===== src/rtl/countdown_timer_32_pkg.sv =====
// Shared definitions for the countdown timer slice.
// State encodings and the default counter width.
package countdown_timer_32_pkg;

    localparam int CD_WIDTH = 32;

    typedef enum logic [1:0] {
        CD_IDLE = 2'd0,
        CD_RUN  = 2'd1,
        CD_DONE = 2'd2
    } cd_state_e;

endpackage


===== src/rtl/countdown_timer_32_reg.sv =====
// reg_en_async: WIDTH-bit register, enable, async active-high clear.
// Ports: clk, clr, en, d[WIDTH], q[WIDTH].
module reg_en_async
    import countdown_timer_32_pkg::*;
#(
    parameter int WIDTH = CD_WIDTH
) (
    input  logic             clk,
    input  logic             clr,
    input  logic             en,
    input  logic [WIDTH-1:0] d,
    output logic [WIDTH-1:0] q
);

    always_ff @(posedge clk or posedge clr) begin
        if (clr) begin
            q <= '0;
        end else if (en) begin
            q <= d;
        end
    end

endmodule


===== src/rtl/countdown_timer_32.sv =====
// countdown_timer_32: loadable down counter with pause/abort and a one-cycle done.
// Ports: clk, clr (async high), start, load_val, pause, abort -> count, ready, busy, done.
// Option: COUNTDOWN_AUTO_RELOAD_EN makes DONE re-enter RUN with the last load value.
module countdown_timer_32
    import countdown_timer_32_pkg::*;
#(
    parameter int WIDTH = CD_WIDTH
) (
    input  logic             clk,
    input  logic             clr,
    input  logic             start,
    input  logic [WIDTH-1:0] load_val,
    input  logic             pause,
    input  logic             abort,
    output logic [WIDTH-1:0] count,
    output logic             ready,
    output logic             busy,
    output logic             done
);

    logic [1:0]       state_q;
    logic [1:0]       state_d;
    logic [WIDTH-1:0] count_q;
    logic [WIDTH-1:0] count_d;
    cd_state_e        state;

    assign state = cd_state_e'(state_q);

`ifdef COUNTDOWN_AUTO_RELOAD_EN
    logic [WIDTH-1:0] reload_q;
    logic             reload_en;

    reg_en_async #(.WIDTH(WIDTH)) u_reload (
        .clk (clk),
        .clr (clr),
        .en  (reload_en),
        .d   (load_val),
        .q   (reload_q)
    );
`endif

    reg_en_async #(.WIDTH(2)) u_state (
        .clk (clk),
        .clr (clr),
        .en  (1'b1),
        .d   (state_d),
        .q   (state_q)
    );

    reg_en_async #(.WIDTH(WIDTH)) u_count (
        .clk (clk),
        .clr (clr),
        .en  (1'b1),
        .d   (count_d),
        .q   (count_q)
    );

    always_comb begin
        state_d = state_q;
        count_d = count_q;
`ifdef COUNTDOWN_AUTO_RELOAD_EN
        reload_en = 1'b0;
`endif
        unique case (state)
            CD_IDLE: begin
                if (abort) begin
                    count_d = '0;
                end else if (start) begin
                    if (load_val != '0) begin
                        count_d = load_val;
                        state_d = CD_RUN;
`ifdef COUNTDOWN_AUTO_RELOAD_EN
                        reload_en = 1'b1;
`endif
                    end else begin
                        count_d = '0;
                        state_d = CD_DONE;
                    end
                end
            end
            CD_RUN: begin
                if (abort) begin
                    count_d = '0;
                    state_d = CD_IDLE;
                end else if (!pause) begin
                    // Zero in RUN is unreachable; finish rather than wrap.
                    if (count_q != '0) begin
                        count_d = count_q - WIDTH'(1);
                    end
                    if (count_q <= WIDTH'(1)) begin
                        state_d = CD_DONE;
                    end
                end
            end
            CD_DONE: begin
                count_d = '0;
                state_d = CD_IDLE;
`ifdef COUNTDOWN_AUTO_RELOAD_EN
                if (!abort && reload_q != '0) begin
                    count_d = reload_q;
                    state_d = CD_RUN;
                end
`endif
            end
            default: begin
                count_d = '0;
                state_d = CD_IDLE;
            end
        endcase
    end

    assign count = count_q;
    assign ready = (state == CD_IDLE);
    assign busy  = (state == CD_RUN);
    assign done  = (state == CD_DONE);

endmodule


===== config.mk =====
export PLATFORM = ihp-sg13g2
export DESIGN_NAME = countdown_timer_32
export DESIGN_NICKNAME = d
export VERILOG_FILES = /design/src/rtl/countdown_timer_32_pkg.sv /design/src/rtl/countdown_timer_32_reg.sv /design/src/rtl/countdown_timer_32.sv
export SDC_FILE = /design/constraint.sdc
export NUM_CORES = 1
export LEC_CHECK = 0
export BUFFER_PORTS_ARGS = -buffer_cell sg13g2_buf_2
export CORE_MARGIN = 22
export CORE_UTILIZATION = 50
export CTS_BUF_LIST = sg13g2_buf_8
export DETAILED_ROUTE_END_ITERATION = 16
export PLACE_DENSITY_LB_ADDON = 0.1
export SKIP_CTS_REPAIR_TIMING = 1
export SYNTH_ARGS = -nofsm -noshare
export SYNTH_HDL_FRONTEND = slang
export SYNTH_HIERARCHICAL = 1
export SYNTH_SLANG_ARGS = --single-unit

===== constraint.sdc =====
create_clock -name clk -period 3.3 [get_ports clk]
set_clock_uncertainty 0.2 [all_clocks]
set_input_delay 0.495 -clock clk [delete_from_list [all_inputs] [get_ports clk]]
set_output_delay 0.495 -clock clk [all_outputs]
set_load 0.05 [all_outputs]

**After elaboration in Yosys (flattened, before gate mapping)**

Index checks and enable logic that the tools add are counted.

- Bits in read-only memories: 0
- Latch bits: 0
- Word-level logic and storage cells: 31
- Memories kept: 0
- Memory bits (writable): 0
- Flip-flop bits (word level): 34

- Equality and inequality tests: 8
- Muxes and demuxes: 14
- Order comparisons: 1
- Reductions and logical operators: 5
- Add/sub/neg operators: 1
- Shift operators: 0
- Multipliers: 0
- Bitwise gates (word level): 0
- Div/mod/pow operators: 0

Operator list:

| operator | number |
|---|---|
| $mux 32 | 6 |
| $pmux 32 s2 | 1 |
| $reduce_bool 32->1 | 2 |
| $le 32x1->1 const B | 1 |
| $sub 32x1->32 const B | 1 |
| $mux 2 | 6 |
| $ne 3x2->1 const B | 2 |
| $ne 3x3->1 const B | 2 |
| $ne 2x2->1 const B | 2 |
| $pmux 2 s2 | 1 |
| $reduce_and 4->1 | 1 |
| $reduce_and 3->1 | 1 |
| $eq 2x1->1 const B | 1 |
| $eq 2x2->1 const B | 1 |
| $logic_not 2->1 | 1 |

**Longest topological paths before layout**

Gate-level depths: netlist (run 1).

- Depth in word-level cells: 5
- Gate-level depth with buffers: 8
- Depth with buffers taken out: 6

**Hierarchy**

The synthesis (run 1) kept the hierarchy.

By module, submodules not included:

| module | seq. area each (um^2) | cells each | instances | area an instance (um^2) |
|---|---|---|---|---|
| countdown_timer_32 | 0.0 | 262 | 1 | 2548.6 |
| reg_en_async (u_count) | 1567.6 | 69 | 1 | 2338.8 |
| reg_en_async (u_state) | 98.0 | 5 | 1 | 139.7 |

**Worst setup path before layout (run 1)**

No wires, ideal clock.

- Path type: input port to flip-flop
- From: input pause
- To: register u_count.q[12]
- Required time: 2.975 ns
- Stages: 8
- Arrival time: 1.521 ns
- Setup slack: 1.454 ns
- Cell sequence: or2_1 buf_1 nor4_2 nand4_1 buf_4 nand4_1 nand3_1 mux2_2

- Word-level cells in the longest chain between the ends: 2

RTL lines:

| what | line | RTL |
|---|---|---|
| from (decl) | countdown_timer_32.sv:13 | `input logic pause,` |
| $ne 3x3->1 (no line) | - |  |
| $reduce_and 3->1 (no line) | - |  |
| to (signal assigned) | countdown_timer_32_reg.sv:17 | `q <= '0;` |
| to (signal assigned) | countdown_timer_32_reg.sv:19 | `q <= d;` |
| to (decl) | countdown_timer_32_reg.sv:12 | `output logic [WIDTH-1:0] q` |

Every way passes these cells.
A chain may end at the register's enable or synchronous reset.

**Worst setup path after layout (run 1)**

- From: register u_count.q[1]
- To: register u_count.q[12]

- Word-level cells in the longest chain between the ends: 5
- Elaborated cells between the ends (all ways): 8

RTL lines:

| what | line | RTL |
|---|---|---|
| $sub 32x1->32 | countdown_timer_32.sv:88 | `count_d = count_q - WIDTH'(1);` |
| $mux 32 | countdown_timer_32.sv:87 | `if (count_q != '0) begin` |
| $mux 32 | countdown_timer_32.sv:85 | `end else if (!pause) begin` |
| $mux 32 | countdown_timer_32.sv:82 | `if (abort) begin` |
| $pmux 32 s2 | countdown_timer_32.sv:64 | `unique case (state)` |
| net count_d[12] | countdown_timer_32.sv:24 | `logic [WIDTH-1:0] count_d;` |

The timed path passes the listed nets, and every way through them passes these cells. The select of a mux whose other input is x is not followed.

==> results_tabular.tex, run 1 <==
\begin{tabular}{lr}
\hline
Metric & Value \\
\hline
\multicolumn{2}{l}{\textbf{CTS}} \\
\quad H-tree Lvls & 3 \\
\quad Clock transition time at the flip-flop clock pins of the worst setup and hold paths & roughly 0.030 ns \\
\quad Clk root buf & buf\_8 \\
\quad Buffer levels on the longest clock path & 2 \\
\quad Clock insertion delay at the later pin of the skew report & roughly 0.17 ns \\
\quad Num CTS Buffers & 9 \\
\quad Sinks on the clock net & 34 \\
\quad TritonCTS clock tree & built \\
\multicolumn{2}{l}{\textbf{Logic synthesis}} \\
\quad Dominant combinational cell family by area after synthesis & simple AND/OR/NAND/NOR gates \\
\quad Sequential-to-total area share from yosys stat & 33.1\% \\
\quad Post-synthesis mux area share & between 10\% and 20\% \\
\quad Area fraction in compound gates after synthesis & 11.7\% \\
\quad Number of synthesized register bits & 34 \\
\quad Summed instance area of the synthesized netlist & 5030 sq um \\
\quad Fraction of the mapped netlist area in simple logic gates & 31.2\% \\
\quad Count of synthesis-stage warnings from yosys & 5 \\
\quad Yosys cell types & 32 \\
\quad Xor/xnor share of the synthesized area & 0\% \\
\quad Synthesized instance count & approximately 340 \\
\quad Mean area per synthesized cell & about 15 sq um \\
\multicolumn{2}{l}{\textbf{Power}} \\
\quad Lkg Pwr & about 280 nW \\
\quad Pwr per Cell Area & $\sim$280 nW/um\^{}2 \\
\quad Maximum vdd drop & 3710 uV \\
\quad Final Total Pwr & between 1.5 and 2 mW \\
\multicolumn{2}{l}{\textbf{Die}} \\
\quad Boundary pin count & between 70 and 80 \\
\quad Die ar. & around 21000 sq um \\
\quad Floorplan die height & roughly 140 microns \\
\quad Tapcells & 0 \\
\quad Initial cell density of the core & 51.2\% \\
\quad Horizontal extent of the die & between 100 and 150 microns \\
\quad Placeable Area & 9810 sq um \\
\quad Floorplan row count & 26 \\
\multicolumn{2}{l}{\textbf{STA}} \\
\quad Setup repair after global routing missed its margin & no \\
\quad Final setup violation count & 0 \\
\quad Peak clock frequency supported by timing & $\sim$490 MHz \\
\quad Final min period & $\sim$2.0 ns \\
\quad Hold Violations, Final & 0 \\
\quad Transition time at the pin with the least slew margin & about 0.37 ns \\
\quad Accumulated negative setup slack & 0 ns \\
\quad Post-route fraction of the period consumed by the critical path & between 60 and 70\% \\
\quad Number of max-fanout violations in the final report & 0 \\
\quad Final Slew Violations & 0 \\
\quad Max\_slew headroom & between 80\% and 90\% \\
\multicolumn{2}{l}{\textbf{Finish}} \\
\quad Register area & 1670 sq um \\
\quad Layout overhead on the synthesized area & 15.1\% \\
\quad Finished Cell Area & 5790 sq um \\
\quad Multi-input combinational cell area & slightly below 3000 sq um \\
\quad Antenna diode instance count & 0 \\
\quad Ratio of cells with drive above 1 in the final layout & between 20\% and 30\% \\
\quad Total number of nets in the final design & between 400 and 500 \\
\quad Final-layout fill cell count & approximately 570 \\
\multicolumn{2}{l}{\textbf{Drt}} \\
\quad Metal2 Routed Length & slightly above 6000 microns \\
\quad Top routing layer in use & Metal4 \\
\quad DRC violation count after routing & 0 \\
\quad Drt first-iter violations & 200 \\
\quad Number of detailed-routing iterations run before antenna repair & 4 \\
\quad Wire length on Metal4 & 366 microns \\
\quad Metal3 Wirelength & about 5500 microns \\
\quad Via density per instance & just under 7 \\
\quad Average wire length per cell after detail routing & 28.2 microns \\
\quad ANT nets after route & 0 \\
\quad Routed via count & 2911 \\
\quad Post-detailed-routing wire length & 12000 microns \\
\multicolumn{2}{l}{\textbf{Global route}} \\
\quad Maximum number of pins on one net before global-route repair & 33 \\
\quad Tot GR Track Use & under 10\% \\
\quad Wire length of the first global-routing pass & between 15000 and 20000 microns \\
\quad Initial antenna violation count & 0 \\
\quad Leftover overflow at the end of global routing & 0 \\
\quad Via count of the first global-routing pass & between 2k and 3k \\
\multicolumn{2}{l}{\textbf{Worst setup path}} \\
\quad Critical path startpoint category & register \\
\quad Data arrival time of the critical path & between 1.5 and 2 ns \\
\quad R2r setup slk & 1.26 ns \\
\quad WP data required & roughly 3.2 ns \\
\quad Crit Path Category & register to register \\
\quad Element type at the critical path end & register \\
\quad Crit Path Max Fanout & 8 \\
\multicolumn{2}{l}{\textbf{Outcome}} \\
\quad Outcome & complete, no violations \\
\multicolumn{2}{l}{\textbf{Run}} \\
\quad Maximum Capacitance Violations & 0 \\
\multicolumn{2}{l}{\textbf{Placed design}} \\
\quad Final weighted congestion of routability-driven global placement & 0.548 \\
\quad I/O Buffers & between 70 and 80 \\
\quad Placed inst area & about 5500 sq um \\
\quad HPWL after detailed placement & $\sim$9600 microns \\
\multicolumn{2}{l}{\textbf{Worst hold path}} \\
\quad Worst min-delay path class & register to register \\
\hline
\end{tabular}
## stage by stage
| stage | worst slack (ns) | hold slack, ns | instances | util, % |
|---|---|---|---|---|
| after floorplan | 1.45 | 0.358 | 338 | - |
| after global placement | 1.17 | 0.228 | 412 | 56.5 |
| after detailed placement | 1.11 | 0.230 | 412 | 56.5 |
| after CTS | 1.28 | 0.241 | 427 | 59.0 |
| after global routing | 1.14 | 0.288 | 427 | 59.0 |
| final | 1.26 | 0.237 | 427 | 59.0 |
## state kept, by name, indices dropped and copies added, names as in the netlist
signal and count:
u_state/q 2, u_count/q 32
## layer usage
layer   vias up  global-route usage, %
Metal1     1456                      -
Metal2     1388                   20.0
Metal3       67                   12.6
Metal4        0                      0
Metal5        -                      0
## kinds of logic after synthesis
group                  Yosys count
AOI/OAI and AO/OA               59
other                            1
muxes                           45
DFF                             34
and+or+nand+nor                165
buffers and inverters           32
## final timing paths
path	start	end	cells after the start
min reg2reg	u_count/q[1]	u_count/q[1]	2
max in group asynchronous	clr	u_count/q[21]	4
max reg2reg	u_count/q[1]	u_count/q[12]	8
min in group asynchronous	clr	u_state/q[1]	2
min	u_count/q[1]	u_count/q[1]	2
max	u_count/q[1]	u_count/q[12]	8
## area by class of cell
type	instances	area share, %
Tie cell	3	0.376
Clock inverter	6	0.564
Multi-Input combinational cell	269	51.4
Inverter	10	0.940
Timing Repair Buffer	96	14.3
Sequential cell	34	28.8
Clock buffer	9	3.67
## Yosys cell counts
| cell type | instances | area (sq um) |
|---|---|---|
| a21o_1 | 5 | 63.5 |
| a21oi_1 | 5 | 45.4 |
| a221oi_1 | 1 | 14.5 |
| a22oi_1 | 16 | 174 |
| and2_1 | 7 | 63.5 |
| and3_1 | 2 | 25.4 |
| and4_1 | 2 | 29.0 |
| buf_1 | 14 | 102 |
| buf_16 | 4 | 181 |
| buf_2 | 3 | 27.2 |
| buf_4 | 1 | 14.5 |
| dfrbpq_1 | 34 | 1670 |
| inv_1 | 10 | 54.4 |
| mux2_1 | 43 | 780 |
| mux2_2 | 2 | 39.9 |
| nand2_1 | 33 | 240 |
| nand2b_1 | 4 | 36.3 |
| nand3_1 | 34 | 308 |
| nand3b_1 | 3 | 38.1 |
| nand4_1 | 21 | 229 |
| nor2_1 | 15 | 109 |
| nor2b_1 | 5 | 45.4 |
| nor2b_2 | 1 | 12.7 |
| nor3_1 | 12 | 109 |
| nor3_2 | 1 | 16.3 |
| nor4_1 | 16 | 174 |
| nor4_2 | 2 | 43.5 |
| o21ai_1 | 32 | 290 |
| or2_1 | 2 | 18.1 |
| or3_1 | 1 | 12.7 |
| or4_1 | 4 | 58.1 |
| tiehi | 1 | 7.26 |
## placed cells by master, fill, tap and decap left out, drive strengths merged
| master | synthesis | final |
|---|---|---|
| buf | 22 | 105 |
| tiehi | 1 | 3 |
| a22oi | 16 | 16 |
| nor2 | 15 | 15 |
| or2 | 2 | 2 |
| nor3 | 13 | 13 |
| nand3b | 3 | 3 |
| nand3 | 34 | 34 |
| mux2 | 45 | 45 |
| and3 | 2 | 2 |
| o21ai | 32 | 32 |
| nand2b | 4 | 4 |
| a21oi | 5 | 5 |
| or3 | 1 | 1 |
| nor4 | 18 | 18 |
| and4 | 2 | 2 |
| or4 | 4 | 4 |
| a21o | 5 | 5 |
| nand4 | 21 | 21 |
| inv | 10 | 16 |
| nand2 | 33 | 33 |
| nor2b | 6 | 6 |
| dfrbpq | 34 | 34 |
| and2 | 7 | 7 |
| a221oi | 1 | 1 |
## critical path: stages (launching register included)
cell and delay [ns]:
dfrbpq_1 0.19, buf_1 0.13, or4_1 0.30, nor4_2 0.26
nand4_1 0.31, buf_1 0.21, nand4_1 0.10, nand3_1 0.08
mux2_2 0.14
## report_power, final
| group | internal (mW) | switching (mW) |
|---|---|---|
| registers | 0.654 | 0.0638 |
| clock network | 0.205 | 0.124 |
| logic | 0.192 | 0.362 |
Note: power is estimated with default switching activity, not from simulation.
==> inputs of run 2 (changes only) <==
ABC_AREA = 1   (was not set)
clock period = 1.9 ns   (was 3.3 ns; I/O delays follow)
==> run 2 against run 1 <==
- power grew 55%
- largest power group unchanged
- sequential power grew 60%
- fmax grew 17%
- critical endpoint is now u_count/q[21]
- largest cell class unchanged
- worst hold slack lost 0.099 ns
- sequential cell count is the same
- routed wire length grew 11%
- utilization shrank 0.64 points
- synthesized area grew 16%
- worst setup slack lost 1.1 ns
==> results_tabular.tex, run 2 <==
\begin{tabular}{lr}
\hline
Metric & Value \\
\hline
\multicolumn{2}{l}{\textbf{Outcome}} \\
\quad Outcome & complete, no violations \\
\multicolumn{2}{l}{\textbf{Finish}} \\
\quad Largest register by flop count & u\_count/q \\
\quad Layout overhead on the synthesized area & 14.0\% \\
\quad Most frequent standard cell in the layout excluding fill and tap cells & nand2\_1 \\
\quad Most frequent cells in the layout & 145 x nand2\_1, 72 x buf\_2, 70 x nand2\_2 \\
\quad Core Util, Final & 58.3\% (-0.64 points) \\
\quad Antenna diode instance count & 0 (unchanged) \\
\quad Total number of nets in the final design & 634 (+38\%) \\
\quad Registers with the most flip-flops & u\_count/q x32, u\_state/q x2 \\
\quad Ratio of cells with drive above 1 in the final layout & 27.5\% (+7.3 points) \\
\quad Max reg flops & 32 (unchanged) \\
\multicolumn{2}{l}{\textbf{Placed design}} \\
\quad Final weighted congestion of routability-driven global placement & 0.534 (-2.6\%) \\
\quad I/O Buffers & 71 (unchanged) \\
\quad HPWL after detailed placement & 10700 microns (+11\%) \\
\multicolumn{2}{l}{\textbf{CTS}} \\
\quad Clock transition time at the flip-flop clock pins of the worst setup and hold paths & 0.03 ns (about the same) \\
\quad TritonCTS clock tree & built \\
\quad H-tree Lvls & 3 (unchanged) \\
\quad Sinks on the clock net & 34 (unchanged) \\
\quad Num CTS Buffers & 9 (unchanged) \\
\quad Buffer levels on the longest clock path & 2 (unchanged) \\
\quad Clk root buf & buf\_8 \\
\quad Clock insertion delay at the later pin of the skew report & 0.17 ns (about the same) \\
\multicolumn{2}{l}{\textbf{Worst setup path}} \\
\quad Crit Reg-Reg Endpoint & u\_count/q[21] \\
\quad Crit Path Max Fanout & 6 (-2) \\
\quad Element type at the critical path end & register \\
\quad Worst reg2reg path startpoint & u\_count/q[6] \\
\quad Critical path startpoint category & register \\
\quad Crit path max-delay cell type & dfrbpq\_1 \\
\quad Max stage delay on crit path & 0.23 ns (-0.08 ns) \\
\quad Data arrival time of the critical path & 1.60 ns (-0.29 ns) \\
\quad CP most frequent cell & nor2\_1 \\
\quad Crit Path Category & register to register \\
\quad WP data required & 1.76 ns (-1.40 ns) \\
\quad Worst setup path startpoint & u\_count/q[6] \\
\quad R2r setup slk & 0.16 ns (-1.10 ns) \\
\quad Logic depth of the worst register-to-register path & 12 (+4) \\
\quad Critical-path cell list & nor2\_1 -> nand3\_1 -> nor2\_2 -> buf\_1 -> nand4\_1 -> buf\_4 -> nor2\_1 -> nor2\_1 -> o21ai\_1 -> nand2\_1 -> nand2\_1 -> nand2\_2 \\
\multicolumn{2}{l}{\textbf{Logic synthesis}} \\
\quad Mean area per synthesized cell & 11.8 sq um (-21\%) \\
\quad Synthesized instance count & 496 (+48\%) \\
\quad Share of the synthesized area in the top cell type & 28.5\% (-4.7 points) \\
\quad Commonest register cell after synthesis & dfrbpq\_1 \\
\quad Yosys top cell by area & dfrbpq\_1 \\
\quad Count of synthesis-stage warnings from yosys & 5 (unchanged) \\
\quad Summed instance area of the synthesized netlist & 5850 sq um (+16\%) \\
\quad Sequential-to-total area share from yosys stat & 28.5\% (-4.7 points) \\
\quad Most numerous cell types in the synthesized netlist & 145 x nand2\_1, 70 x nand2\_2, 53 x o21ai\_1 \\
\quad Most numerous cell in the Yosys netlist & nand2\_1 \\
\quad Yosys cell types & 28 (-13\%) \\
\quad Number of synthesized register bits & 34 (unchanged) \\
\quad Top cells by area in the synthesized netlist & dfrbpq\_1 28\%, nand2\_1 18\%, nand2\_2 13\% \\
\multicolumn{2}{l}{\textbf{Power}} \\
\quad Share of total power in the clock network & 23.3\% (+2.7 points) \\
\quad Net switching power figure & 799 uW (+45\%) \\
\quad Share of power burned in registers & 46.1\% (+1.3 points) \\
\quad Maximum vdd drop & 8850 uV (+140\%) \\
\quad Design internal power & 1.69 mW (+61\%) \\
\quad Switching part of the total & 32.1\% (-2.2 points) \\
\quad Combinational share of power & 30.6\% (-4.0 points) \\
\quad Lkg Pwr & 330 nW (+20\%) \\
\quad Pwr per Cell Area & 373 nW/um\^{}2 (+35\%) \\
\multicolumn{2}{l}{\textbf{Worst hold path}} \\
\quad Worst min-delay path class & input port to async pin \\
\multicolumn{2}{l}{\textbf{Global route}} \\
\quad Tot GR Track Use & 7.92\% (about the same) \\
\quad Via count of the first global-routing pass & 3464 (+18\%) \\
\quad Wire length of the first global-routing pass & 21200 microns (+12\%) \\
\quad Initial antenna violation count & 0 (unchanged) \\
\quad Leftover overflow at the end of global routing & 0 (unchanged) \\
\quad Maximum number of pins on one net before global-route repair & 34 (+3.0\%) \\
\multicolumn{2}{l}{\textbf{Die}} \\
\quad Die ar. & 23200 sq um (+11\%) \\
\quad Placeable Area & 11400 sq um (+16\%) \\
\quad Horizontal extent of the die & 152 microns (+5.5\%) \\
\quad Tapcells & 0 (unchanged) \\
\quad Boundary pin count & 72 (unchanged) \\
\quad Floorplan row count & 28 (+7.7\%) \\
\quad Floorplan die height & 152 microns (+5.5\%) \\
\quad Initial cell density of the core & 51.2\% (about the same) \\
\multicolumn{2}{l}{\textbf{Drt}} \\
\quad Number of detailed-routing iterations run before antenna repair & 4 (unchanged) \\
\quad Routed via count & 3402 (+17\%) \\
\quad DRC violation count after routing & 0 (unchanged) \\
\quad Post-detailed-routing wire length & 13400 microns (+11\%) \\
\quad Drt first-iter violations & 167 (-17\%) \\
\quad ANT nets after route & 0 (unchanged) \\
\quad Average wire length per cell after detail routing & 22.3 microns (-21\%) \\
\quad Via density per instance & 5.66 (-17\%) \\
\multicolumn{2}{l}{\textbf{Run}} \\
\quad Maximum Capacitance Violations & 0 (unchanged) \\
\multicolumn{2}{l}{\textbf{STA}} \\
\quad Final min period & 1.74 ns (-0.297 ns) \\
\quad Hold Violations, Final & 0 (unchanged) \\
\quad Setup repair after global routing missed its margin & no \\
\quad Number of max-fanout violations in the final report & 0 (unchanged) \\
\quad Final Slew Violations & 0 (unchanged) \\
\quad Max\_slew headroom & 89.3\% (+4.0 points) \\
\quad Transition time at the pin with the least slew margin & 0.267 ns (-0.100 ns) \\
\quad Post-route fraction of the period consumed by the critical path & 91.6\% (+30 points) \\
\quad Peak clock frequency supported by timing & 575 MHz (+17\%) \\
\quad Final setup violation count & 0 (unchanged) \\
\quad Accumulated negative setup slack & 0 ns (unchanged) \\
\hline
\end{tabular}
[run 2: metrics by stage]
step	total power [mW]	instances	setup slack, ns	hold WS, ns	cell area (sq um)
floorplan	1.71	499	0.281	0.236	5870
detailed placement	1.90	584	0.125	0.262	6400
global placement	1.89	584	0.0563	0.259	6400
finish	2.49	601	0.159	0.138	6670
CTS	2.49	599	0.112	0.130	6650
global route	2.61	601	0.0395	0.124	6670
[run 2: power by group through the flow]
stage | combinational, mW | sequential [mW] | clock [mW]
floorplan | 0.449 | 1.26 | 0
global placement | 0.740 | 1.15 | 0
detailed placement | 0.747 | 1.15 | 0
CTS | 0.751 | 1.15 | 0.588
global route | 0.834 | 1.16 | 0.623
finish | 0.762 | 1.15 | 0.579
[run 2: worst max path at each step]
stage | end
finish | u_count/q[21]
global route | u_count/q[12]
CTS | u_count/q[21]
detailed placement | u_count/q[21]
global placement | u_count/q[21]
floorplan | u_count/q[17]
[run 2: final cells by class]
type	instances	area [sq um]
clock buffers	9	212
clock inverters	6	32.7
fillers	675	4760
inverters	39	252
multi-input cells	401	3560
flip-flops and latches	34	1670
tie cells	4	29.0
repair buffers	108	922
[run 2: critical path: cells and delay by family, from the launching register on]
kind | cells | cell delay, ns
simple gates | 9 | 0.83
compound gates | 1 | 0.11
flops | 1 | 0.23
buf+inv | 2 | 0.27
[run 2: cell families (layout without fill, tap and decap cells)]
family          Yosys count  after routing  synth area share, %
mux                       1              1                0.310
other cells               1              4                0.124
buf+inv                  60            162                 10.6
xor+xnor                  9              9                 2.23
flops                    34             34                 28.5
simple gates            318            318                 46.9
compound gates           73             73                 11.3
[run 2: metal layers]
metal	vias to the layer above	routed length [microns]	GRT usage [%]	part of all wire [%]
Metal5	-	18	0	0.13
Metal4	9	288	0	2.1
Metal3	64	6400	13.5	48
Metal2	1526	6720	18.7	50
Metal1	1803	-	-	-
==> inputs of run 3 (changes only) <==
ABC_AREA = not set   (was 1)
==> run 3 against run 2 <==
- routed wire length fell by 5.2%
- fmax fell by 1.5%
- via count fell by 13%
- final area shrank 9.8%
- sequential power rose by 7%
- combinational power increased by 36%
- cell count is 25% lower
- power rose by 14%
- non-clock buffer count increased by 11
- largest cell class unchanged
- highest routed layer is now Metal4
==> results_tabular.tex, run 3 (synthesis results as in run 1) <==
\begin{tabular}{lr}
\hline
Metric & Value \\
\hline
\multicolumn{2}{l}{\textbf{Power}} \\
\quad Share of power burned in registers & 43.4\% (-2.7 points) \\
\quad Lkg Pwr & 263 nW (-20\%) \\
\quad Pwr per Cell Area & 473 nW/um\^{}2 (+27\%) \\
\quad Share of total power in the clock network & 20.1\% (-3.2 points) \\
\quad Net switching power figure & 975 uW (+22\%) \\
\quad Design internal power & 1.87 mW (+11\%) \\
\quad Final Total Pwr & 2.84 mW (+14\%) \\
\quad Combinational share of power & 36.5\% (+5.9 points) \\
\quad Switching part of the total & 34.3\% (+2.2 points) \\
\quad Maximum vdd drop & 4040 uV (-54\%) \\
\multicolumn{2}{l}{\textbf{Die}} \\
\quad Placeable Area & 9810 sq um (-14\%) \\
\quad Die ar. & 20800 sq um (-10\%) \\
\quad Initial cell density of the core & 51.2\% (about the same) \\
\quad Tapcells & 0 (unchanged) \\
\quad Horizontal extent of the die & 144 microns (-5.2\%) \\
\quad Floorplan row count & 26 (-7.1\%) \\
\quad Floorplan die height & 144 microns (-5.2\%) \\
\quad Boundary pin count & 72 (unchanged) \\
\multicolumn{2}{l}{\textbf{Worst setup path}} \\
\quad Crit Reg-Reg Endpoint & u\_count/q[25] \\
\quad Element type at the critical path end & register \\
\quad Data arrival time of the critical path & 1.62 ns (+0.02 ns) \\
\quad Worst setup path startpoint & u\_count/q[4] \\
\quad R2r setup slk & 0.13 ns (-0.03 ns) \\
\quad Crit path to & u\_count/q[25] \\
\quad WP data required & 1.76 ns (about the same) \\
\quad Logic depth of the worst register-to-register path & 7 (-5) \\
\quad Crit Path Category & register to register \\
\quad Critical path startpoint category & register \\
\quad Crit Path Max Fanout & 8 (+2) \\
\quad Worst reg2reg path startpoint & u\_count/q[4] \\
\multicolumn{2}{l}{\textbf{Placed design}} \\
\quad I/O Buffers & 71 (unchanged) \\
\quad Final weighted congestion of routability-driven global placement & 0.547 (+2.3\%) \\
\quad DP Worst Slack & 0.163 ns (+0.0383 ns) \\
\quad HPWL after detailed placement & 10100 microns (-5.6\%) \\
\multicolumn{2}{l}{\textbf{STA}} \\
\quad Final setup violation count & 0 (unchanged) \\
\quad Transition time at the pin with the least slew margin & 0.249 ns (-0.0183 ns) \\
\quad Max\_slew headroom & 90.1\% (+0.73 points) \\
\quad Setup repair after global routing missed its margin & no \\
\quad Final min period & 1.77 ns (+0.0260 ns) \\
\quad WHS & 0.149 ns (+0.0106 ns) \\
\quad Hold Violations, Final & 0 (unchanged) \\
\quad Number of max-fanout violations in the final report & 0 (unchanged) \\
\quad Peak clock frequency supported by timing & 566 MHz (-1.5\%) \\
\quad Post-route fraction of the period consumed by the critical path & 93.0\% (+1.4 points) \\
\quad Accumulated negative setup slack & 0 ns (unchanged) \\
\quad PnR worst setup slack & 0.133 ns (-0.0260 ns) \\
\quad Final Slew Violations & 0 (unchanged) \\
\multicolumn{2}{l}{\textbf{Drt}} \\
\quad Post-detailed-routing wire length & 12700 microns (-5.2\%) \\
\quad Drt first-iter violations & 290 (+74\%) \\
\quad Via density per instance & 6.59 (+16\%) \\
\quad Average wire length per cell after detail routing & 28.3 microns (+27\%) \\
\quad Number of detailed-routing iterations run before antenna repair & 4 (unchanged) \\
\quad Routed via count & 2967 (-13\%) \\
\quad ANT nets after route & 0 (unchanged) \\
\quad DRC violation count after routing & 0 (unchanged) \\
\multicolumn{2}{l}{\textbf{CTS}} \\
\quad Sinks on the clock net & 34 (unchanged) \\
\quad Buffer levels on the longest clock path & 2 (unchanged) \\
\quad TritonCTS clock tree & built \\
\quad H-tree Lvls & 3 (unchanged) \\
\quad Clk root buf & buf\_8 \\
\quad Clock insertion delay at the later pin of the skew report & 0.17 ns (about the same) \\
\quad Clock transition time at the flip-flop clock pins of the worst setup and hold paths & 0.03 ns (about the same) \\
\quad Num CTS Buffers & 9 (unchanged) \\
\multicolumn{2}{l}{\textbf{Global route}} \\
\quad Leftover overflow at the end of global routing & 0 (unchanged) \\
\quad Tot GR Track Use & 8.34\% (+0.41 points) \\
\quad Maximum number of pins on one net before global-route repair & 33 (-2.9\%) \\
\quad Wire length of the first global-routing pass & 19800 microns (-6.4\%) \\
\quad Initial antenna violation count & 0 (unchanged) \\
\quad Via count of the first global-routing pass & 3037 (-12\%) \\
\multicolumn{2}{l}{\textbf{Finish}} \\
\quad Final-layout fill cell count & 581 (-14\%) \\
\quad Most frequent cells in the layout & 75 x buf\_2, 43 x mux2\_1, 41 x buf\_1 \\
\quad Multi-input combinational cell area & 2980 sq um (-16\%) \\
\quad Antenna diode instance count & 0 (unchanged) \\
\quad Layout overhead on the synthesized area & 19.6\% \\
\quad Largest register by flop count & u\_count/q \\
\quad Total number of nets in the final design & 483 (-24\%) \\
\quad Most frequent standard cell in the layout excluding fill and tap cells & buf\_2 \\
\quad Ratio of cells with drive above 1 in the final layout & 20.9\% (-6.6 points) \\
\quad Register area & 1670 sq um (unchanged) \\
\quad Registers with the most flip-flops & u\_count/q x32, u\_state/q x2 \\
\quad Max reg flops & 32 (unchanged) \\
\multicolumn{2}{l}{\textbf{Worst hold path}} \\
\quad Worst min-delay path class & input port to async pin \\
\multicolumn{2}{l}{\textbf{Outcome}} \\
\quad Outcome & complete, no violations \\
\multicolumn{2}{l}{\textbf{Run}} \\
\quad Maximum Capacitance Violations & 0 (unchanged) \\
\hline
\end{tabular}
-- run 3: per-stage QoR --
| stage | cell area (sq um) | cells | utilization (%) |
|---|---|---|---|
| after floorplan | 5040 | 338 | - |
| after global placement | 5760 | 434 | 58.7 |
| after detailed placement | 5760 | 434 | 58.7 |
| after CTS | 6000 | 449 | 61.2 |
| after global routing | 6010 | 450 | 61.3 |
| final | 6010 | 450 | 61.3 |
-- run 3: routing by layer --
metal | up-vias | GRT usage, % | wire (microns)
Metal2 | 1379 | 21.5 | 6680
Metal3 | 89 | 12.9 | 5570
Metal1 | 1499 | - | -
Metal5 | - | 0 | 0
Metal4 | 0 | 0.110 | 478
-- run 3: worst min-delay path by stage --
stage	startpoint	endpoint
3_5_place_dp	u_count/q[10]	u_count/q[10]
2_1_floorplan	clr	u_state/q[0]
4_1_cts	clr	u_state/q[0]
3_3_place_gp	u_count/q[10]	u_count/q[10]
5_1_grt	clr	u_state/q[0]
6_report	clr	u_state/q[0]
-- run 3: final cells by class --
class                           instances  share of cell area (%)
Clock buffer                            9                    3.53
Clock inverter                          6                   0.543
Inverter                               10                   0.905
Multi-Input combinational cell        269                    49.5
Sequential cell                        34                    27.7
Tie cell                                3                   0.362
Timing Repair Buffer                  119                    17.4
-- run 3: power groups by stage --
stage          Combinational (mW)  Sequential, mW  Clock (mW)
6_report                     1.04            1.23       0.573
5_1_grt                      1.12            1.25       0.613
4_1_cts                      1.03            1.23       0.578
3_5_place_dp                 1.03            1.24           0
3_3_place_gp                 1.02            1.24           0
2_1_floorplan               0.531            1.41           0
-- run 3: worst max-delay path: stages (launching register included) --
cell,delay (ns)
dfrbpq_1,0.21
or4_1,0.31
nor4_2,0.17
nand4_1,0.13
buf_1,0.19
nand2_1,0.20
o21ai_1,0.12
mux2_1,0.12
